`config.mk`:
```
export PLATFORM = asap7
export DESIGN_NAME = tx_bf_ch
export DESIGN_NICKNAME = d
export VERILOG_FILES = /design/src/rtl/tx_bf_ch.sv
export SDC_FILE = /design/constraint.sdc
export NUM_CORES = 1
export LEC_CHECK = 0
export ABC_AREA = 1
export BUFFER_PORTS_ARGS = -buffer_cell BUFx2_ASAP7_75t_R
export CAP_MARGIN = 20
export CORE_UTILIZATION = 57
export CORNER = BC
export DETAILED_ROUTE_END_ITERATION = 10
export PLACE_DENSITY = 0.78
export SYNTH_ARGS = -nofsm -noshare
export SYNTH_HDL_FRONTEND = slang
export SYNTH_SLANG_ARGS = --single-unit
```
`constraint.sdc`:
```
# times in ps, capacitances in fF
create_clock -name clk -period 200 [get_ports clk]
set_input_delay 20 -clock clk [delete_from_list [all_inputs] [get_ports clk]]
set_output_delay 20 -clock clk [all_outputs]
set_load 0.5 [all_outputs]
```
`src/rtl/tx_bf_ch.sv`:
```
// Per-channel transmit beamforming delay and bipolar pulse generator.
// A fire request samples the channel's focal delay table at lut_addr, waits
// that many clocks, then drives a BURST_LEN-period bipolar burst on tx_p/tx_n.
// Ports:
//   clk, rst_n          system clock, asynchronous active-low reset
//   lut_cs, lut_we      table write strobe (write when both high)
//   lut_addr, lut_din   table write address/data; lut_addr is also the zone read address at fire
//   ch_en               apodisation mask latched at fire (0 = muted)
//   tx_start, tx_abort  single-cycle fire request, synchronous abort
//   tx_p, tx_n          registered pulser drives
//   tx_busy, tx_done    firing in progress, one-cycle end-of-burst strobe
module tx_bf_ch #(
  parameter int unsigned ADDR_WD   = 6,
  parameter int unsigned DLY_WD    = 12,
  parameter int unsigned HALF_PER  = 4,
  parameter int unsigned BURST_LEN = 2
) (
  input  logic               clk,
  input  logic               rst_n,
  input  logic               lut_cs,
  input  logic               lut_we,
  input  logic [ADDR_WD-1:0] lut_addr,
  input  logic [DLY_WD-1:0]  lut_din,
  input  logic               ch_en,
  input  logic               tx_start,
  input  logic               tx_abort,
  output logic               tx_p,
  output logic               tx_n,
  output logic               tx_busy,
  output logic               tx_done
);

  localparam int unsigned DEPTH  = 1 << ADDR_WD;
  localparam int unsigned PER    = 2 * HALF_PER;
  localparam int unsigned PH_WD  = $clog2(PER);
  localparam int unsigned CYC_WD = (BURST_LEN > 1) ? $clog2(BURST_LEN) : 1;

  typedef enum logic [2:0] {IDLE, LOAD, DELAY, PULSE, DONE} state_t;

  state_t              state, state_d;
  logic [DLY_WD-1:0]   mem [DEPTH];
  logic [DLY_WD-1:0]   rd_data;
  logic [DLY_WD-1:0]   dly_cnt;
  logic [PH_WD-1:0]    phase;
  logic [CYC_WD-1:0]   cyc;
  logic                en_q;
  logic                fire;
  logic                phase_last;
  logic                burst_end;

  // Abort wins over a same-cycle fire request.
  assign fire       = (state == IDLE) && tx_start && !tx_abort;
  assign phase_last = (phase == PH_WD'(PER - 1));
  assign burst_end  = phase_last && (cyc == CYC_WD'(BURST_LEN - 1));

  // Delay table: read-first, so a same-edge write to the fire address returns the old value.
  always_ff @(posedge clk) begin
    if (fire) rd_data <= mem[lut_addr];
    if (lut_cs && lut_we) mem[lut_addr] <= lut_din;
  end

  // State register.
  always_ff @(posedge clk or negedge rst_n) begin
    if (!rst_n) state <= IDLE;
    else        state <= state_d;
  end

  // Next-state logic.
  always_comb begin
    state_d = state;
    case (state)
      IDLE:    if (fire) state_d = LOAD;
      LOAD:    state_d = (rd_data == '0) ? PULSE : DELAY;
      DELAY:   if (dly_cnt == DLY_WD'(1)) state_d = PULSE;
      PULSE:   if (burst_end) state_d = DONE;
      DONE:    state_d = IDLE;
      default: state_d = IDLE;
    endcase
    if (tx_abort && (state != IDLE)) state_d = IDLE;
  end

  // Delay counter, burst phase/cycle counters and latched mask.
  always_ff @(posedge clk or negedge rst_n) begin
    if (!rst_n) begin
      dly_cnt <= '0;
      phase   <= '0;
      cyc     <= '0;
      en_q    <= 1'b0;
    end else begin
      if (fire) en_q <= ch_en;
      if (state == LOAD)       dly_cnt <= rd_data;
      else if (state == DELAY) dly_cnt <= dly_cnt - DLY_WD'(1);
      if (state == PULSE) begin
        if (phase_last) begin
          phase <= '0;
          cyc   <= (cyc == CYC_WD'(BURST_LEN - 1)) ? '0 : cyc + CYC_WD'(1);
        end else begin
          phase <= phase + PH_WD'(1);
        end
      end else begin
        phase <= '0;
        cyc   <= '0;
      end
    end
  end

  // Registered outputs decoded from the current state, one cycle behind it.
  always_ff @(posedge clk or negedge rst_n) begin
    if (!rst_n) begin
      tx_p    <= 1'b0;
      tx_n    <= 1'b0;
      tx_busy <= 1'b0;
      tx_done <= 1'b0;
    end else begin
      tx_busy <= (state == LOAD) || (state == DELAY) || (state == PULSE);
      tx_p    <= (state == PULSE) && en_q && (phase <  PH_WD'(HALF_PER));
      tx_n    <= (state == PULSE) && en_q && (phase >= PH_WD'(HALF_PER));
      tx_done <= (state == DONE) && !tx_abort;
    end
  end

endmodule

```
==> results.ini <==
[route]
wl_per_cell_um = 2.55
wl_m2_um = 5020
via_density_per_instance = 7.75
initialDrtViolationCount = 790
drc = 0
finalWirelength_um = 13100
number_of_nets_still_failing_antenna_checks_after_routing = 0
detailroute.wirelength.m3_um = 6160
m4WireLength_um = 1750
routed-via-count = 39900
firstDrtPassIters = 4

[floorplanning]
die_w_um = 34.3
floorplan.die_area_sq_um = 1170
floorplan.initialDensity_pct = 57.3
ioPinCount = 29
coreArea_sq_um = 1030
floorplan.die.height_um = 34.3
floorplan.rows = 119

[grt]
largest_net_degree_at_the_start_of_global_routing = 52
first_global_vias = 34800
grt-ovfl-total = 0
global_route.usage.total_pct = 13.2
global_route_wire_length_before_repair_um = 19800

[clocking]
clock-sinks = 804
cts_tree = built
inserted_clock_buffers = 42
insertion_delay_ps = 79
worst_setup_hold_path_clk_slew_ps = 23
h-tree-depth = 2
cts_root_buffer = BUFx8_ASAP7_75t_R
cts_buffer_depth = 3

[job]
timing.max_cap.violations = 0

[finish]
area.sequential_sq_um = 237
filler_cell_count = 5228
multiInputGateArea_sq_um = 312
final_nets = 4849
antenna-diode-count = 0
mostFrequentLayoutCells = 870 x NOR2x1_ASAP7_75t_R, 780 x DFFHQNx1_ASAP7_75t_R, 736 x NAND2x1_ASAP7_75t_R
final_std_cells_w_o_fill = 5154
layout.cells.most_common = NOR2x1_ASAP7_75t_R
post_route_cells_drive_above_1_share_pct = 22.3
final_core_util_pct = 61.5
flow.area_growth_from_synthesis_pct = 7.21

[critical_path]
worstPathRequired_ps = 263
critical_path_peak_fanout = 15
worst_ep_arrival_time_ps = 262
path_class = register to register
cp-end-kind = register
worstSetupStartpointType = register

[synthesis]
largest_family_of_logic_cells_by_synthesized_area = simple AND/OR/NAND/NOR gates
synth-adder-area-share_pct = 0
synth-compound-area-share_pct = 26.1
synth_xor_area_share_pct = 0.135
avgSynthCellArea_sq_um = 0.126
synthCells = 4704
synth_simple_gate_area_share_pct = 26.4
synth.yosys.seq_area_share_pct = 39.9
synth-seq-cells = 804
ys.warnings.count = 1
biggest_area_consumer_among_synthesized_cells = DFFHQNx1_ASAP7_75t_R
syn_area_sq_um = 593
library_cells_used_by_synthesis = 33
synth_top_cells_by_area = DFFHQNx1_ASAP7_75t_R 38%, NOR2x1_ASAP7_75t_R 13%, NAND2x1_ASAP7_75t_R 11%
netlist.area_leader.share_pct = 38.4

[pwr]
worst_ir_drop_vdd_mv = 24.7
leakage_nw = 425
p_per_area_nw_per_um2 = 24100

[timing]
clock-skew-final_ps = 8.57
fin_crit_sh_pct = 99.6
final-max-slew-violation-count = 0
max_slew.worst_pin.slew_ps = 154
report.final.setup_viol = 0
finalHoldViolCount = 0
accumulated_negative_setup_slack_ps = 0
final.hold.worst_slack_ps = 2.58
achievable-frequency_ghz = 5.02
post-route-min-period_ps = 199
slew_headroom_pct = 51.8

[placed_design]
portBuffers = 28
dp.final_hpwl_um = 9130
numPlacedInstances = 5026
gpl.final_weighted_congestion = 0.602

[min_path]
timing.hold.worst.class = input port to register

[status]
outcome = finished clean

through the flow:
step	cell area (sq um)	total power [mW]	worst slack, ps
6_report	636	15.3	0.879
5_1_grt	636	15.7	-0.456
4_1_cts	635	15.3	3.29
3_5_place_dp	614	10.9	-28.2
3_3_place_gp	614	10.9	-27.6
2_1_floorplan	594	10.4	2.16
final cells by class:
type	instances	share of cell area (%)
Timing Repair Buffer	434	7.39
Inverter	294	2.06
Multi-Input combinational cell	3224	49.0
Clock inverter	12	0.161
Tap cell	298	1.37
Tie cell	24	0.165
Clock buffer	64	2.60
Sequential cell	804	37.2
state kept, by name, summed over array words and instances (netlist names):
name / cells
mem: 768
dly_cnt: 12
rd_data: 12
phase: 3
state: 3
cyc: 1
en_q: 1
tx_busy: 1
tx_done: 1
tx_n: 1
tx_p: 1
routing by layer:
layer | track usage (%) | up-vias | part of all wire (%)
M5 | 1.51 | 6 | 1.5
M2 | 33.9 | 22000 | 38
M6 | 0 | 0 | 0.038
M7 | 0 | - | 0
M4 | 3.29 | 147 | 13
M1 | - | 15300 | -
M3 | 25.8 | 2525 | 47
path summary, 6_finish.rpt:
check | slack, ps | depth (start not counted) | from | to
setup / recovery | 0.9 | 6 | state[2]$_DFFE_PN0P_ | rd_data[2]$_DFFE_PP_
setup reg to reg | 0.9 | 6 | state[2]$_DFFE_PN0P_ | rd_data[2]$_DFFE_PP_
hold reg to reg | 39 | 1 | dly_cnt[10]$_DFFE_PN0P_ | dly_cnt[10]$_DFFE_PN0P_
max in group asynchronous | 165 | 6 | rst_n | cyc$_DFFE_PN0P_
min in group asynchronous | 11 | 6 | rst_n | dly_cnt[9]$_DFFE_PN0P_
hold / removal | 3 | 4 | lut_din[0] | mem[32][0]$_DFFE_PP_
critical path, stage by stage (launching register included):
cell and delay [ps]:
DFFASRHQNx1_ASAP7_75t_R 52, AND3x1_ASAP7_75t_R 19, AND3x1_ASAP7_75t_R 17, BUFx6f_ASAP7_75t_R 17, NAND2x1_ASAP7_75t_R 25, NOR3x1_ASAP7_75t_R 21
AOI21x1_ASAP7_75t_R 11
cell families after synthesis:
logic type	count (synthesis)
AO/OA/AOI/OAI	1482
XOR/XNOR	5
buffers and inverters	676
flip-flops	804
other	1
AND/OR/NAND/NOR	1736
Yosys cell counts (all sizes together):
cell type  number
AO21          413
TIEHI           1
OA22            1
AND3           37
AOI211          1
BUF           382
INV           294
AOI22          18
DFFASRHQN      24
OA21          482
AOI21         198
XOR2            5
NOR3           12
NAND2         787
NOR2          870
AO32            6
DFFHQN        780
OR4             1
OAI21         361
AND4            5
AND2           24
AO221           2
where the power goes:
group	leakage, nW	total (mW)	switching (mW)	internal (mW)
clock network	17.0	4.54	2.19	2.35
registers	112	7.55	0.479	7.07
logic	296	3.25	1.76	1.49
what timing repair did:
| item | 4_1_cts | 5_1_grt |
|---|---|---|
| hold buffers | 47 | 0 |
| endpoints found under the hold margin | 367 | 0 |
| endpoints found under the setup margin | 0 | 9 |
| gates resized for setup | 0 | 2 |
| setup buffers | 0 | 4 |
No activity file was read; power rests on OpenSTA's default activity.
